This run uses the ASAP7 PDK with modified .lib files. The gates' delay, capacitance and power values were changed, so the results differ from those of the original ASAP7. The other PDK files (.lef, .gds, wire RC) are unchanged.

**config.mk**
```make
export PLATFORM = asap7
export DESIGN_NAME = cavlc_coeff_stats
export DESIGN_NICKNAME = d
export VERILOG_FILES = /design/src/rtl/cavlc_coeff_stats.sv
export SDC_FILE = /design/constraint.sdc
export NUM_CORES = 1
export LEC_CHECK = 0
export BUFFER_PORTS_ARGS = -buffer_cell BUFx2_ASAP7_75t_R
export CAP_MARGIN = 20
export CORE_MARGIN = 0.75
export CORE_UTILIZATION = 40
export CORNER = WC
export DETAILED_ROUTE_END_ITERATION = 10
export PLACE_DENSITY_LB_ADDON = 0.08
export SLEW_MARGIN = 40
export SYNTH_ARGS = -nofsm -noshare
export SYNTH_HDL_FRONTEND = slang
export SYNTH_SLANG_ARGS = --single-unit
export WC_NLDM_LIB_FILES = /design/modified/asap7sc7p5t_AO_RVT_SS_nldm_211120.lib /design/modified/asap7sc7p5t_INVBUF_RVT_SS_nldm_220122.lib /design/modified/asap7sc7p5t_OA_RVT_SS_nldm_211120.lib /design/modified/asap7sc7p5t_SIMPLE_RVT_SS_nldm_211120.lib /design/modified/asap7sc7p5t_SEQ_RVT_SS_nldm_220123.lib
```
**constraint.sdc**
```tcl
# times in ps, capacitances in fF
create_clock -name clk -period 490 [get_ports clk]
set_clock_uncertainty 5 [all_clocks]
set_input_delay 24.5 -clock clk [delete_from_list [all_inputs] [get_ports clk]]
set_output_delay 24.5 -clock clk [all_outputs]
set_load 2 [all_outputs]
```
**src/rtl/cavlc_coeff_stats.sv**
```systemverilog
// CAVLC coeff_token statistics: TotalCoeff, TrailingOnes, TotalZeros and
// trailing-one signs gathered from one zigzag-ordered 4x4 block.
module cavlc_coeff_stats #(
  parameter int CWIDTH    = 16,
  parameter int MAX_COEFF = 16,
  parameter int aWIDTH    = 7
) (
  input  logic              clk,
  input  logic              rst,
  input  logic [CWIDTH-1:0] coeff_in,
  input  logic              coeff_valid,
  input  logic              coeff_last,
  output logic              coeff_ready,
  output logic              stat_valid,
  input  logic              stat_ready,
  output logic [4:0]        total_coeff,
  output logic [1:0]        trailing_ones,
  output logic [3:0]        total_zeros,
  output logic [2:0]        t1_signs,
  output logic [aWIDTH-1:0] vlc_addr,
  output logic              stat_err
);

  typedef enum logic {
    ACCUM,
    DONE
  } state_t;

  state_t st, st_n;

  logic [4:0] idx;
  logic [4:0] tc;
  logic [3:0] tz;
  logic [3:0] zrun;
  logic [1:0] t1run;
  logic [2:0] sgn;
  logic       err;
  logic [2:0] mask;

  logic acc, term, hs;
  logic is_nz, is_one;

  assign acc  = (st == ACCUM) && coeff_valid;
  assign term = acc && (coeff_last || (idx == 5'(MAX_COEFF - 1)));
  assign hs   = (st == DONE) && stat_ready;

  // exact compare: the most-negative code is not a one
  assign is_nz  = coeff_in != '0;
  assign is_one = (coeff_in == CWIDTH'(1))
               || (coeff_in == {CWIDTH{1'b1}});

  always_comb begin
    st_n        = st;
    coeff_ready = 1'b0;
    stat_valid  = 1'b0;
    unique case (st)
      ACCUM: begin
        coeff_ready = 1'b1;
        if (term) st_n = DONE;
      end
      DONE: begin
        stat_valid = 1'b1;
        if (stat_ready) st_n = ACCUM;
      end
      default: st_n = ACCUM;
    endcase
  end

  always_ff @(posedge clk) begin
    if (rst) st <= ACCUM;
    else     st <= st_n;
  end

  always_ff @(posedge clk) begin
    if (rst || hs) begin
      idx   <= '0;
      tc    <= '0;
      tz    <= '0;
      zrun  <= '0;
      t1run <= '0;
      sgn   <= '0;
      err   <= 1'b0;
    end else if (acc) begin
      idx <= idx + 5'd1;
      if (is_nz) begin
        tc   <= tc + 5'd1;
        tz   <= tz + zrun;
        zrun <= '0;
        if (is_one) begin
          t1run <= (t1run == 2'd3) ? 2'd3 : t1run + 2'd1;
          sgn   <= {sgn[1:0], coeff_in[CWIDTH-1]};
        end else begin
          t1run <= '0;
          sgn   <= '0;
        end
      end else begin
        zrun <= zrun + 4'd1;
      end
      if (term) begin
        idx <= '0;
        err <= ~coeff_last;
      end
    end
  end

  always_comb begin
    mask = 3'b000;
    unique case (t1run)
      2'd0: mask = 3'b000;
      2'd1: mask = 3'b001;
      2'd2: mask = 3'b011;
      2'd3: mask = 3'b111;
      default: mask = 3'b000;
    endcase
  end

  assign total_coeff   = tc;
  assign trailing_ones = t1run;
  assign total_zeros   = tz;
  assign t1_signs      = sgn & mask;
  assign vlc_addr      = aWIDTH'({t1run, tc});
  assign stat_err      = err;

endmodule
```
**asap7_excerpts/config.mk**
```make
# Excerpt of asap7/config.mk
# A value set with ?= is a default, which the design's own settings replace.
export DONT_USE_CELLS          = *x1p*_ASAP7* *xp*_ASAP7*
export DONT_USE_CELLS          += SDF* ICG*
export MIN_ROUTING_LAYER       ?= M2
export MIN_CLK_ROUTING_LAYER   ?= M4
export MAX_ROUTING_LAYER       ?= M7
```
**asap7_excerpts/tech.lef**
```lef
# Excerpt of asap7/lef/asap7_tech_1x_201209.lef
LAYER M1
  TYPE ROUTING ;
  DIRECTION VERTICAL ;
  PITCH 0.036 ;
  WIDTH 0.018 ;
END M1
LAYER M2
  TYPE ROUTING ;
  DIRECTION HORIZONTAL ;
  WIDTH 0.018 ;
  PITCH 0.045 0.036 ;
END M2
LAYER M3
  TYPE ROUTING ;
  DIRECTION VERTICAL ;
  PITCH 0.036 ;
  WIDTH 0.018 ;
END M3
LAYER M4
  TYPE ROUTING ;
  DIRECTION HORIZONTAL ;
  PITCH 0.048 ;
  WIDTH 0.024 ;
END M4
LAYER M5
  TYPE ROUTING ;
  DIRECTION VERTICAL ;
  PITCH 0.048 ;
  WIDTH 0.024 ;
END M5
LAYER M6
  TYPE ROUTING ;
  DIRECTION HORIZONTAL ;
  PITCH 0.064 ;
  WIDTH 0.032 ;
END M6
LAYER M7
  TYPE ROUTING ;
  DIRECTION VERTICAL ;
  PITCH 0.064 ;
  WIDTH 0.032 ;
  TYPE ROUTING ;
  DIRECTION VERTICAL ;
END M7
# Excerpt of asap7/lef/asap7sc7p5t_28_R_1x_220121a.lef
SITE asap7sc7p5t
  CLASS CORE ;
  SIZE 0.054 BY 0.270 ;
END asap7sc7p5t
```
**asap7_excerpts/setRC.tcl**
```tcl
# Excerpt of asap7/setRC.tcl
# kohm/um and fF/um, for estimates until the routed wires are extracted.
set_layer_rc -layer M2 -resistance 4.62311E-02 -capacitance 1.84542E-01
set_layer_rc -layer M3 -resistance 3.63251E-02 -capacitance 1.53955E-01
set_layer_rc -layer M4 -resistance 2.03083E-02 -capacitance 1.89434E-01
set_layer_rc -layer M5 -resistance 1.93005E-02 -capacitance 1.71593E-01
set_layer_rc -layer M6 -resistance 1.18619E-02 -capacitance 1.76146E-01
set_layer_rc -layer M7 -resistance 1.25311E-02 -capacitance 1.47030E-01
set_wire_rc -signal -resistance 3.23151E-02 -capacitance 1.73323E-01
set_wire_rc -clock -resistance 5.13971E-02 -capacitance 1.44549E-01
```
**asap7_excerpts/modified/cells.lib**
```liberty
/* Modified .lib (not the original ASAP7 values) */
/* An excerpt, not the whole library; the values are the modified ones that the flow read. Cells:
   for some kinds of gate, the type with the most instances after synthesis of the first run. It
   also covers part of the worst setup path after synthesis of the first run. Some of that path's
   arcs have their delay table, with only the index points near the path's slews and loads. Of an
   arc's conditions, only those that set its delay on the path are kept. The other tables are
   samples, cut to their first index points. All files have the units and conditions of the first.
   Everything else is left out. */
/* /design/modified/asap7sc7p5t_AO_RVT_SS_nldm_211120.lib (modified) */
library (asap7sc7p5t_AO_RVT_SS_nldm_211120) {
  delay_model : table_lookup;
  capacitive_load_unit (1,ff);
  leakage_power_unit : "1pW";
  time_unit : "1ps";
  voltage_unit : "1V";
  nom_voltage : 0.63;
  lu_table_template (delay_template_7x7_x1) {
    variable_1 : input_net_transition;
    variable_2 : total_output_net_capacitance;
  }
  cell (AO21x1_ASAP7_75t_R) {
    area : 0.08748;
    leakage_power () {
      value : 2664.6;
    }
    pin (Y) {
      direction : output;
      function : "(A1 * A2) + (B)";
      timing () {
        related_pin : "A1";
        timing_sense : positive_unate;
        timing_type : combinational;
        cell_rise (delay_template_7x7_x1) {
          index_1 ("5, 10");
          index_2 ("0.72, 1.44");
          values ( \
            "20.3602, 24.6927", \
            "21.4021, 25.7372" \
          );
        }
      }
    }
    pin (A1) {
      direction : input;
      capacitance : 0.478491;
      rise_capacitance : 0.478491;
      fall_capacitance : 0.471566;
    }
    pin (A2) {
      direction : input;
      capacitance : 0.491274;
      rise_capacitance : 0.491053;
      fall_capacitance : 0.491274;
    }
    pin (B) {
      direction : input;
      capacitance : 0.492101;
      rise_capacitance : 0.488567;
      fall_capacitance : 0.492101;
    }
  }
}
/* /design/modified/asap7sc7p5t_INVBUF_RVT_SS_nldm_220122.lib (modified) */
library (asap7sc7p5t_INVBUF_RVT_SS_nldm_211120) {
  lu_table_template (delay_template_7x7_x1) {
    variable_1 : input_net_transition;
    variable_2 : total_output_net_capacitance;
  }
  power_lut_template (power_template_7x7_x1) {
    variable_1 : input_transition_time;
    variable_2 : total_output_net_capacitance;
  }
  cell (BUFx2_ASAP7_75t_R) {
    area : 0.0729;
    leakage_power () {
      value : 1999.05;
    }
    pin (Y) {
      direction : output;
      function : "A";
      timing () {
        related_pin : "A";
        timing_sense : positive_unate;
        timing_type : combinational;
        cell_fall (delay_template_7x7_x1) {
          index_1 ("20, 40");
          index_2 ("1.44, 2.88, 5.76, 11.52");
          values ( \
            "31.6401, 36.1027, 43.6869, 57.6088", \
            "38.3896, 42.8597, 50.4137, 64.1913" \
          );
        }
      }
      internal_power () {
        related_pin : "A";
        rise_power (power_template_7x7_x1) {
          index_1 ("5, 10");
          index_2 ("1.44, 2.88");
          values ( \
            "0.164321, 0.171805", \
            "0.162049, 0.169283" \
          );
        }
      }
    }
    pin (A) {
      direction : input;
      capacitance : 0.52676;
      rise_capacitance : 0.52676;
      fall_capacitance : 0.52663;
    }
  }
  cell (INVx1_ASAP7_75t_R) {
    area : 0.04374;
    leakage_power () {
      value : 1251.67;
    }
    pin (Y) {
      direction : output;
      function : "!A";
      timing () {
        related_pin : "A";
        timing_sense : negative_unate;
        timing_type : combinational;
        cell_rise (delay_template_7x7_x1) {
          index_1 ("5, 10, 20");
          index_2 ("0.72, 1.44");
          values ( \
            "9.93603, 14.6233", \
            "11.7055, 16.4251", \
            "15.21, 20.0288" \
          );
        }
      }
    }
    pin (A) {
      direction : input;
      capacitance : 0.532465;
      rise_capacitance : 0.532465;
      fall_capacitance : 0.531863;
    }
  }
}
/* /design/modified/asap7sc7p5t_OA_RVT_SS_nldm_211120.lib (modified) */
library (asap7sc7p5t_OA_RVT_SS_nldm_211120) {
  lu_table_template (delay_template_7x7_x1) {
    variable_1 : input_net_transition;
    variable_2 : total_output_net_capacitance;
  }
  cell (OA211x2_ASAP7_75t_R) {
    area : 0.11664;
    pin (Y) {
      direction : output;
      function : "(A1 * B * C) + (A2 * B * C)";
      timing () {
        related_pin : "B";
        timing_sense : positive_unate;
        timing_type : combinational;
        when : "(A1 * A2 * C)";
        cell_fall (delay_template_7x7_x1) {
          index_1 ("10, 20");
          index_2 ("1.44, 2.88, 5.76");
          values ( \
            "57.0873, 63.6239, 73.8952", \
            "60.4501, 66.9839, 77.2393" \
          );
        }
      }
    }
    pin (A1) {
      direction : input;
      capacitance : 0.452518;
      rise_capacitance : 0.450054;
      fall_capacitance : 0.452518;
    }
    pin (A2) {
      direction : input;
      capacitance : 0.481403;
      rise_capacitance : 0.481403;
      fall_capacitance : 0.480953;
    }
    pin (B) {
      direction : input;
      capacitance : 0.364942;
      rise_capacitance : 0.364942;
      fall_capacitance : 0.359935;
    }
    pin (C) {
      direction : input;
      capacitance : 0.375156;
      rise_capacitance : 0.375156;
      fall_capacitance : 0.368269;
    }
  }
  cell (OAI21x1_ASAP7_75t_R) {
    area : 0.11664;
    leakage_power () {
      value : 1603.74;
    }
    pin (Y) {
      direction : output;
      function : "(!A1 * !A2) + (!B)";
    }
    pin (A1) {
      direction : input;
      capacitance : 1.02824;
      rise_capacitance : 1.02824;
      fall_capacitance : 1.01848;
    }
    pin (A2) {
      direction : input;
      capacitance : 0.874367;
      rise_capacitance : 0.874367;
      fall_capacitance : 0.872499;
    }
    pin (B) {
      direction : input;
      capacitance : 1.16756;
      rise_capacitance : 1.16664;
      fall_capacitance : 1.16756;
    }
  }
}
/* /design/modified/asap7sc7p5t_SIMPLE_RVT_SS_nldm_211120.lib (modified) */
library (asap7sc7p5t_SIMPLE_RVT_SS_nldm_211120) {
  lu_table_template (delay_template_7x7_x1) {
    variable_1 : input_net_transition;
    variable_2 : total_output_net_capacitance;
  }
  power_lut_template (power_template_7x7_x1) {
    variable_1 : input_transition_time;
    variable_2 : total_output_net_capacitance;
  }
  cell (AND3x1_ASAP7_75t_R) {
    area : 0.08748;
    leakage_power () {
      value : 1507.8;
    }
    pin (Y) {
      direction : output;
      function : "(A * B * C)";
      timing () {
        related_pin : "A";
        timing_sense : positive_unate;
        timing_type : combinational;
        cell_rise (delay_template_7x7_x1) {
          index_1 ("5, 10");
          index_2 ("0.72, 1.44, 2.88");
          values ( \
            "31.7157, 37.4853, 47.4946", \
            "32.9129, 38.6485, 48.6864" \
          );
        }
      }
      internal_power () {
        related_pin : "C";
        rise_power (power_template_7x7_x1) {
          index_1 ("5, 10, 20");
          index_2 ("0.72, 1.44");
          values ( \
            "0.10581, 0.109742", \
            "0.103285, 0.107129", \
            "0.0997674, 0.103369" \
          );
        }
      }
    }
    pin (A) {
      direction : input;
      capacitance : 0.576101;
      rise_capacitance : 0.574398;
      fall_capacitance : 0.576101;
    }
    pin (B) {
      direction : input;
      capacitance : 0.53669;
      rise_capacitance : 0.53669;
      fall_capacitance : 0.527083;
    }
    pin (C) {
      direction : input;
      capacitance : 0.53586;
      rise_capacitance : 0.53586;
      fall_capacitance : 0.524397;
    }
  }
  cell (FAx1_ASAP7_75t_R) {
    area : 0.20412;
    leakage_power () {
      value : 3017.77;
    }
    pin (CON) {
      direction : output;
      function : "(!A * !B) + (!A * !CI) + (!B * !CI)";
      timing () {
        related_pin : "CI";
        timing_sense : negative_unate;
        timing_type : combinational;
        when : "(!A * B)";
        cell_rise (delay_template_7x7_x1) {
          index_1 ("10, 20, 40");
          index_2 ("0.72, 1.44, 2.88");
          values ( \
            "36.6375, 48.5334, 71.7371", \
            "40.0161, 51.9207, 75.241", \
            "47.6987, 59.4256, 82.9828" \
          );
        }
      }
    }
    pin (SN) {
      direction : output;
      function : "(A * B * !CI) + (A * !B * CI) + (!A * B * CI) + (!A * !B * !CI)";
      timing () {
        related_pin : "CON";
        timing_sense : negative_unate;
        timing_type : combinational_fall;
        when : "(A * B * !CI)";
        cell_fall (delay_template_7x7_x1) {
          index_1 ("40, 80, 160");
          index_2 ("0.72, 1.44");
          values ( \
            "30.027, 37.6964", \
            "40.0446, 50.643", \
            "52.991, 67.8659" \
          );
        }
      }
    }
    pin (A) {
      direction : input;
      capacitance : 1.42921;
      rise_capacitance : 1.42921;
      fall_capacitance : 1.4264;
    }
    pin (B) {
      direction : input;
      capacitance : 1.5638;
      rise_capacitance : 1.56294;
      fall_capacitance : 1.5638;
    }
    pin (CI) {
      direction : input;
      capacitance : 1.18668;
      rise_capacitance : 1.18277;
      fall_capacitance : 1.18668;
    }
  }
  cell (NAND2x1_ASAP7_75t_R) {
    area : 0.08748;
    leakage_power () {
      value : 1580.85;
    }
    pin (Y) {
      direction : output;
      function : "(!A) + (!B)";
      timing () {
        related_pin : "A";
        timing_sense : negative_unate;
        timing_type : combinational;
        cell_rise (delay_template_7x7_x1) {
          index_1 ("5, 10, 20");
          index_2 ("0.72, 1.44, 2.88");
          values ( \
            "15.2472, 20.0818, 29.5474", \
            "16.9219, 21.7981, 31.303", \
            "20.5254, 25.372, 34.8772" \
          );
        }
      }
    }
    pin (A) {
      direction : input;
      capacitance : 0.804662;
      rise_capacitance : 0.804662;
      fall_capacitance : 0.776405;
    }
    pin (B) {
      direction : input;
      capacitance : 0.804266;
      rise_capacitance : 0.804186;
      fall_capacitance : 0.804266;
    }
  }
  cell (NOR2x1_ASAP7_75t_R) {
    area : 0.08748;
    leakage_power () {
      value : 1474.26;
    }
    pin (Y) {
      direction : output;
      function : "(!A * !B)";
      timing () {
        related_pin : "A";
        timing_sense : negative_unate;
        timing_type : combinational;
        cell_rise (delay_template_7x7_x1) {
          index_1 ("5, 10, 20");
          index_2 ("0.72, 1.44");
          values ( \
            "17.0125, 22.6857", \
            "19.0037, 24.7189", \
            "22.4507, 28.2086" \
          );
        }
      }
    }
    pin (A) {
      direction : input;
      capacitance : 0.883793;
      rise_capacitance : 0.858306;
      fall_capacitance : 0.883793;
    }
    pin (B) {
      direction : input;
      capacitance : 0.898315;
      rise_capacitance : 0.898315;
      fall_capacitance : 0.896695;
    }
  }
  cell (OR2x2_ASAP7_75t_R) {
    area : 0.08748;
    pin (Y) {
      direction : output;
      function : "(A) + (B)";
      timing () {
        related_pin : "A";
        timing_sense : positive_unate;
        timing_type : combinational;
        cell_fall (delay_template_7x7_x1) {
          index_1 ("20, 40, 80, 160");
          index_2 ("1.44, 2.88");
          values ( \
            "54.7824, 62.0624", \
            "61.5539, 68.7876", \
            "72.4246, 80.0548", \
            "86.7705, 94.7495" \
          );
        }
      }
    }
    pin (A) {
      direction : input;
      capacitance : 0.539259;
      rise_capacitance : 0.529693;
      fall_capacitance : 0.539259;
    }
    pin (B) {
      direction : input;
      capacitance : 0.554976;
      rise_capacitance : 0.554976;
      fall_capacitance : 0.553829;
    }
  }
  cell (OR3x1_ASAP7_75t_R) {
    area : 0.08748;
    leakage_power () {
      value : 1141.65;
    }
    pin (Y) {
      direction : output;
      function : "(A) + (B) + (C)";
    }
    pin (A) {
      direction : input;
      capacitance : 0.626064;
      rise_capacitance : 0.626064;
      fall_capacitance : 0.62522;
    }
    pin (B) {
      direction : input;
      capacitance : 0.582429;
      rise_capacitance : 0.574912;
      fall_capacitance : 0.582429;
    }
    pin (C) {
      direction : input;
      capacitance : 0.583023;
      rise_capacitance : 0.572839;
      fall_capacitance : 0.583023;
    }
  }
  cell (XNOR2x2_ASAP7_75t_R) {
    area : 0.16038;
    leakage_power () {
      value : 3017.56;
    }
    pin (Y) {
      direction : output;
      function : "(A * B) + (!A * !B)";
      timing () {
        related_pin : "A";
        timing_sense : positive_unate;
        timing_type : combinational;
        when : "B";
        cell_rise (delay_template_7x7_x1) {
          index_1 ("5, 10, 20");
          index_2 ("1.44, 2.88, 5.76");
          values ( \
            "24.4917, 29.0116, 36.8213", \
            "25.5081, 30.0297, 37.8401", \
            "27.5114, 32.0247, 39.8375" \
          );
        }
      }
    }
    pin (A) {
      direction : input;
      capacitance : 0.911213;
      rise_capacitance : 0.910391;
      fall_capacitance : 0.911213;
    }
    pin (B) {
      direction : input;
      capacitance : 0.867379;
      rise_capacitance : 0.867379;
      fall_capacitance : 0.781384;
    }
  }
}
/* /design/modified/asap7sc7p5t_SEQ_RVT_SS_nldm_220123.lib (modified) */
library (asap7sc7p5t_SEQ_RVT_SS_nldm_220123) {
  lu_table_template (delay_template_7x7) {
    variable_1 : input_net_transition;
    variable_2 : total_output_net_capacitance;
  }
  power_lut_template (passive_power_template_7x1) {
    variable_1 : input_transition_time;
  }
  cell (DFFHQNx1_ASAP7_75t_R) {
    area : 0.2916;
    leakage_power () {
      value : 4155.68;
    }
    pin (QN) {
      direction : output;
      function : "IQN";
      timing () {
        related_pin : "CLK";
        timing_sense : non_unate;
        timing_type : rising_edge;
        cell_fall (delay_template_7x7) {
          index_1 ("5, 10");
          index_2 ("0.72, 1.44, 2.88");
          values ( \
            "58.6018, 65.6638, 76.78", \
            "60.1428, 67.2011, 78.3284" \
          );
        }
      }
    }
    pin (CLK) {
      direction : input;
      capacitance : 0.522566;
      rise_capacitance : 0.522483;
      fall_capacitance : 0.522566;
      internal_power () {
        when : "(!D * !QN)";
        fall_power (passive_power_template_7x1) {
          index_1 ("5, 10, 20");
          values ( \
            "0.726596, 0.72321, 0.716614" \
          );
        }
      }
    }
    pin (D) {
      direction : input;
      capacitance : 0.613929;
      rise_capacitance : 0.613929;
      fall_capacitance : 0.606829;
    }
    ff (IQN,IQNN) {
      clocked_on : "CLK";
      next_state : "!D";
    }
  }
}
```
Results with the modified .lib:
Word level (Yosys, flattened, before mapping)
Index checks and enable logic that the tools add are counted.
Word-level totals
  bits in registers: 25
  output and inout port bits: 24
  word-level logic and storage cells: 43
Cells by class
  mux-type cells: 11
  add/sub/neg operators: 5
  equality and inequality tests: 6
  bitwise operators: 3
  reduce and logical (&&, ||, !) cells: 10
Operators by type and width (number)
  $eq A16 B1 Y1 const B: 1
  $eq A16 B16 Y1 const B: 1
  $reduce_bool A16 Y1: 1
  $pmux W3 S4: 1
  $add A5 B1 Y5 const B: 2
  $eq A5 B4 Y1 const B: 1
  $mux W5: 1
  $add A4 B1 Y4 const B: 1
  $add A4 B4 Y4: 1
  $eq A2 B2 Y1 const B: 2
  $mux W1: 4
  $mux W2: 2
  $mux W4: 1
  $reduce_and A2 Y1: 2
  $and A3 B3 Y3: 1
  $logic_and A1 B1 Y1: 3
  $logic_or A1 B1 Y1: 3
  $mux W3: 1
  $add A2 B1 Y2 const B: 1
  $eq A2 B1 Y1 const B: 1
  $logic_not A2 Y1: 1
  $not A1 Y1: 2
  $pmux W1 S2: 1

Depth between registers and ports, before layout
Gate-level depths: netlist of the first run.
  word-level depth: 5
  gate-level depth with buffers: 6

Worst setup path before layout of the first run
OpenSTA, ideal clock, no wires.
  path type: flip-flop to flip-flop
  start: register zrun[0]
  end: register tz[1], in the netlist total_zeros[1]
  stages on the path, launching flop included: 7
  clock period less this slack: 401.7 ps
  setup slack: 88.3 ps
  library setup time: 7.2 ps
  required time: 477.8 ps
  arrival: 389.5 ps
  cell sequence: DFFHQNx1 BUFx2 OR2x2 FAx1 OR2x2 OA211x2 BUFx2
Between the ends
  longest elaborated chain between the ends: 1
RTL lines
  start, declared: RTL line 34  | logic [3:0] zrun;
  start signal, assigned: RTL line 97  | zrun <= zrun + 4'd1;
  $add A4 B4 Y4: RTL line 87  | tz <= tz + zrun;
  end signal, assigned: RTL line 87
  end, declared: RTL line 33  | logic [3:0] tz;
No other way between the ends.
A chain may end at the register's enable or synchronous reset.

Worst setup path after layout of the first run
  start: register zrun[0]
  end: register tz[3], in the netlist total_zeros[3]
The elaborated chain is that of the path after synthesis.

The excerpt's cells in the synthesized netlist of the first run
Instances and area
  DFFHQNx1: number 25, area 7.290 um2
  INVx1: number 19, area 0.831 um2
  BUFx2: number 16, area 1.166 um2
  AND3x1: number 12, area 1.050 um2
  OAI21x1: number 8, area 0.933 um2
  OR3x1: number 8, area 0.700 um2
  OR2x2: number 7, area 0.612 um2
  OA211x2: number 6, area 0.700 um2
  AO21x1: number 6, area 0.525 um2
  NAND2x1: number 6, area 0.525 um2
  NOR2x1: number 6, area 0.525 um2
  XNOR2x2: number 3, area 0.481 um2
  FAx1: number 1, area 0.204 um2
  other types (21): number 43, area 5.395 um2
  total: number 166, area 20.937 um2

Cell delays on the worst setup path before layout of the first run
OpenSTA, ideal clock, no wires.
Launch
  path type: flip-flop to flip-flop
  launch clock arrival: 0.0 ps
Arc by arc
  DFFHQNx1: timing arc CLK to QN, edge in and out rise to fall, input transition 0.0 ps, output load 0.53 fF, arc delay 55.2 ps
  BUFx2: timing arc A to Y, edge in and out fall to fall, input transition 23.8 ps, output load 6.91 fF, arc delay 47.8 ps
  OR2x2: timing arc A to Y, edge in and out fall to fall, input transition 39.4 ps, output load 1.19 fF, arc delay 60.1 ps
  FAx1: timing arc CI to CON, edge in and out fall to rise, input transition 23.0 ps, output load 0.91 fF, arc delay 44.3 ps
  FAx1: timing arc CON to SN, edge in and out rise to fall, input transition 86.0 ps, output load 0.54 fF, arc delay 38.3 ps
  OR2x2: timing arc A to Y, edge in and out fall to fall, input transition 50.5 ps, output load 0.36 fF, arc delay 58.9 ps
  OA211x2: timing arc B to Y, edge in and out fall to fall, input transition 18.0 ps, output load 0.53 fF, arc delay 55.6 ps
  BUFx2: timing arc A to Y, edge in and out fall to fall, input transition 20.8 ps, output load 0.61 fF, arc delay 29.3 ps
At the end point
  arrival: 389.5 ps
  required time: 477.8 ps
  setup slack: 88.3 ps

Results with the modified .lib:
==> impl_metrics.tcl, run 1 <==
set metrics [dict create \
    ant_nets 0 \
    die-area_um2 76.3 \
    worstPathRequired_ps 548 \
    p_int_w 0.0000971 \
    path_clk_slew_ps 71 \
    crit_path_max_fanout 8 \
    clock_latency_ps 75 \
    vias 1480 \
    layout.nets 224 \
    syn_inst 166 \
    powerDensity_mw_per_mm2 4950 \
    grt_max_degree 19 \
    gp_congestion 0.517 \
    hold_end "total_zeros[3]" \
    fin_tns_setup_ps 0 \
    cts_buffers 3 \
    crit_arrival_ps 469 \
    combPwrFrac 0.145 \
    sw_frac_of_total 0.205 \
    synth_fp_nets 188 \
    synth_top_flop_cell "DFFHQNx1" \
    rr_worst_depth 5 \
    syn_area_per_cell_um2 0.126 \
    cts_sinks 25 \
    grtUsageTotal 0.0638 \
    reg2reg_from "zrun[0]" \
    hold_viol_final 0 \
    layout_commonest_cell "BUFx2" \
    num_rows 26 \
    final_cell_mix "BUFx2, DFFHQNx1, INVx1, AND3x1" \
    fmax_mhz 2430 \
    crit_chain "NOR3x1 -> AO21x1 -> OR3x1 -> OR4x1 -> NAND2x1" \
    chipHeight_um 8.73 \
    hold_path.class "in2reg" \
    place_hpwl_um 291 \
    crit_path_end_kind "register" \
    fin_cells 253 \
    post-route-drc-count 0 \
    rsz0062_at_grt "false" \
    startpoint_type "register" \
    synth_cell_types 34 \
    min_path_cells 4 \
    ir_drop_uv 1110 \
    setup_viol 0 \
    routedWlPerCell_um 1.46 \
    worst-setup-path-type "reg2reg" \
    status "completed" \
    die_w_um 8.73 \
    cts_root_buffer "BUFx2" \
    routed_wl_um 369 \
    tightest_slew_ps 156 \
    grt_pass1_vias 1490 \
    start_util 0.415 \
    drt_iter0_drc 14 \
    crit_buf_inv 0 \
    critical-path-slowest-cell "DFFHQNx1" \
    antenna_cells 0 \
    reg2reg_to "total_zeros[3]" \
    cts_setup_buffers 0 \
    cts_tree "done" \
    maxSlewViolCount 0 \
    drt_pass1_iterations 3 \
    p_sw_w 0.0000251 \
    overflow 0 \
    yosysSeqAreaShare 0.348 \
    pwr-share-seq 0.662 \
    yosys_warnings 1 \
    core_area_um2 50.4 \
    drive_gt1_frac 0.458 \
    fin_crit_ps 411 \
    p_leak_nw 363 \
    fin_crit_sh 0.839 \
    r2r_slack_ps 79 \
    vias_per_cell 5.85 \
    clockBufferDepth 2 \
    ys_ff_latch 25 \
    cap_violations 0 \
    place_inst 243 \
    async_flop_share 0 \
    min_from "stat_ready" \
    cts_max_level 1 \
    syn2layout_area_growth_pct 18.2 \
    netlist_area_um2 20.9 \
    ios 45 \
    relSlewSlack 0.513 \
    critPathMaxStageDelay_ps 123 \
    grt_pass1_wl_um 642 \
    critical-path-top-delay-family "simple AND/OR/NAND/NOR gates" \
    port_buffers 44 \
    clockPowerShare 0.192 \
]
-- Yosys cell counts (all sizes together) (2+ instances only) --
master / number / area [um2]
OAI21: 8 / 0.933
INV: 20 / 0.889
AND2: 8 / 0.700
DFFHQN: 25 / 7.29
OR4: 5 / 0.539
XOR2: 2 / 0.321
AO31: 2 / 0.467
NOR2: 6 / 0.525
OR3: 8 / 0.700
AOI21: 4 / 0.467
OA21: 4 / 0.408
AO21: 6 / 0.525
BUF: 19 / 1.63
NAND2: 6 / 0.525
XNOR2: 3 / 0.481
OAI22: 3 / 0.437
OA211: 6 / 0.700
AND3: 12 / 1.05
OR2: 7 / 0.612
AND4: 3 / 0.321
-- routing by layer --
metal / track usage / up-vias / wire length [um]
M1: - / 625 / -
M2: 0.142 / 769 / 154
M3: 0.117 / 69 / 168
M4: 0.0295 / 17 / 33
M5: 0.0237 / 0 / 13
M6: 0 / 0 / 0
M7: 0 / - / 0
-- power by group through the flow --
stage	logic (W)	registers [W]	clock network, W
finish	0.0000178	0.0000812	0.0000236
global placement	0.0000170	0.0000843	0
global route	0.0000188	0.0000814	0.0000258
detailed placement	0.0000172	0.0000844	0
CTS	0.0000180	0.0000812	0.0000241
floorplan	0.0000138	0.0000837	0
-- how the worst max path moves through the flow --
stage	start	endpoint	cells after the start
after floorplan	zrun[0]	total_zeros[1]	6
after global placement	zrun[0]	total_zeros[3]	5
after detailed placement	zrun[0]	total_zeros[3]	5
after CTS	zrun[0]	total_zeros[3]	5
after global routing	zrun[0]	total_zeros[3]	5
final	zrun[0]	total_zeros[3]	5
-- what timing repair did --
item	4_1_cts	5_1_grt
hold buffers	6	0
resized for setup	0	0
hold endpoints to repair	2	0
-- cell families after synthesis --
group / after synthesis / share of synthesized area
adders and majority gates: 1 / 0.00975
and+or+nand+nor: 59 / 0.264
DFF: 25 / 0.348
xor gates and xnor gates: 5 / 0.0383
buffers and inverters: 39 / 0.120
AOI/OAI and AO/OA: 37 / 0.219
-- flip-flops by register name (all words and copies together), names as in the netlist --
register,cells
idx,5
total_coeff,5
total_zeros,4
zrun,4
sgn,3
trailing_ones,2
st,1
stat_err,1
-- worst min-delay path: stages --
cell     delay, ps
BUFx2           22
AO21x1          26
OR4x1           32
NAND2x1         13
-- layout make-up --
type,instances,area (um2)
Clock buffer,4,0.292
Fill cell,289,25.7
Inverter,20,0.889
Multi-Input combinational cell,102,11.1
Sequential cell,25,7.29
Tap cell,52,1.52
Timing Repair Buffer,50,3.65
-- through the flow --
step / area [um2] / total power (W) / setup WS [ps] / utilization / hold WS, ps
floorplan: 20.9 / 0.0000975 / 88.3 / - / 19.4
global placement: 24.0 / 0.000101 / 93.1 / 0.477 / 49.8
detailed placement: 24.0 / 0.000102 / 82.8 / 0.477 / 52.2
CTS: 24.8 / 0.000123 / 77.6 / 0.491 / 9.70
global route: 24.8 / 0.000126 / 63.4 / 0.491 / 7.53
finish: 24.8 / 0.000123 / 78.9 / 0.491 / 10.9
Power figures use the tool's default switching activity.
==> run 2, diff against run 1 <==
==> constraint.sdc (replaced) <==
# times in ps, capacitances in fF
create_clock -name clk -period 413 [get_ports clk]
set_clock_uncertainty 5 [all_clocks]
set_input_delay 20.65 -clock clk [delete_from_list [all_inputs] [get_ports clk]]
set_output_delay 20.65 -clock clk [all_outputs]
set_load 2 [all_outputs]
Results with the modified .lib:
==> impl_metrics.tcl, run 2 (same netlist as run 1, synthesis figures left out) <==
set metrics [dict create \
    die_w_um 8.73 \
    fin_area_um2 25.3 \
    crit_path_max_fanout 6 \
    crit_chain "NOR3x1 -> AO21x1 -> OR3x1 -> OR4x1 -> NAND2x1" \
    crit_path_end_kind "register" \
    final_core_util 0.501 \
    die-area_um2 76.3 \
    status "completed" \
    vias_per_cell 5.87 \
    syn2layout_area_growth_pct 20.7 \
    antenna_cells 0 \
    relSlewSlack 0.521 \
    drt_pass1_iterations 2 \
    start_util 0.415 \
    fmax_mhz 2540 \
    rsz0062_at_grt "false" \
    hold_viol_final 0 \
    ios 45 \
    cts_root_buffer "BUFx2" \
    final_cell_mix "BUFx2, DFFHQNx1, INVx1, AND3x1" \
    cts_max_level 1 \
    vias 1526 \
    worstPathRequired_ps 464 \
    tightest_slew_ps 153 \
    grt_pass1_vias 1508 \
    p_leak_nw 373 \
    cts_buffers 3 \
    powerDensity_mw_per_mm2 5790 \
    setup_viol 0 \
    ir_drop_uv 1450 \
    place_hpwl_um 294 \
    routed_wl_um 365 \
    path_clk_slew_ps 71 \
    fin_crit_ps 394 \
    cts_tree "done" \
    gp_congestion 0.512 \
    cts_sinks 25 \
    startpoint_type "register" \
    fin_crit_sh 0.955 \
    core_area_um2 50.4 \
    critical-path-top-delay-family "simple AND/OR/NAND/NOR gates" \
    crit_arrival_ps 446 \
    hold_path.class "in2reg" \
    crit_buf_inv 0 \
    layout_commonest_cell "BUFx2" \
    chipHeight_um 8.73 \
    critPathMaxStageDelay_ps 109 \
    clock_latency_ps 74 \
    maxSlewViolCount 0 \
    port_buffers 44 \
    cts-resized-gates 0 \
    overflow 0 \
    drive_gt1_frac 0.476 \
    grt_pass1_wl_um 625 \
    cap_violations 0 \
    worst-setup-path-type "reg2reg" \
    layout.nets 231 \
    post-route-drc-count 0 \
    grtUsageTotal 0.0616 \
    num_rows 26 \
    routedWlPerCell_um 1.40 \
    drt_iter0_drc 30 \
    fin_tns_setup_ps 0 \
    clockBufferDepth 2 \
    placed_cell_area_um2 24.5 \
    grt_max_degree 18 \
    ant_nets 0 \
    critical-path-slowest-cell "DFFHQNx1" \
]
-- run 2: tightest hold or removal path, stage by stage --
cell	delay (ps)
BUFx2	22
OA21x2	31
NOR2x1	14
BUFx2	26
-- run 2: path summary, 6_finish.rpt --
path	from	end	slack (ps)	cells past startpoint
setup / recovery	zrun[0]	total_zeros[3]	19	5
hold / removal	stat_ready	st	6	4
setup reg to reg	zrun[0]	total_zeros[3]	19	5
hold reg to reg	stat_err	stat_err	58	1
-- run 2: report_power, final --
group	internal (W)	switching [W]	leakage, nW
combinational	0.0000125	0.00000939	284
clock	0.00000929	0.0000190	4.00
sequential	0.0000940	0.00000191	85.0
total	0.000116	0.0000303	373
-- run 2: area by class of cell --
class | instances | area, um2
Fill cell | 263 | 25.2
Sequential cell | 25 | 7.29
Clock buffer | 4 | 0.292
Multi-Input combinational cell | 102 | 11.1
Inverter | 20 | 0.889
Timing Repair Buffer | 57 | 4.16
Tap cell | 52 | 1.52
-- run 2: per-layer routing --
layer | wire length, um | GRT usage
M2 | 150 | 0.133
M3 | 170 | 0.116
M4 | 31 | 0.0284
M5 | 12 | 0.0237
M6 | 0 | 0
M7 | 0 | 0
-- run 2: through the flow --
stage	hold slack (ps)	power (W)	worst slack, ps	std cells
floorplan	15.6	0.000116	11.3	166
global placement	45.7	0.000121	34.0	250
detailed placement	46.9	0.000121	29.7	250
CTS	3.33	0.000147	20.2	260
global route	4.59	0.000150	7.91	260
finish	5.62	0.000146	18.6	260
-- run 2: what timing repair did --
| item | in CTS | in global routing |
|---|---|---|
| hold endpoints to repair | 2 | 0 |
| setup endpoints to repair | 0 | 0 |
| setup buffers | 0 | 0 |
| hold buffers | 6 | 0 |
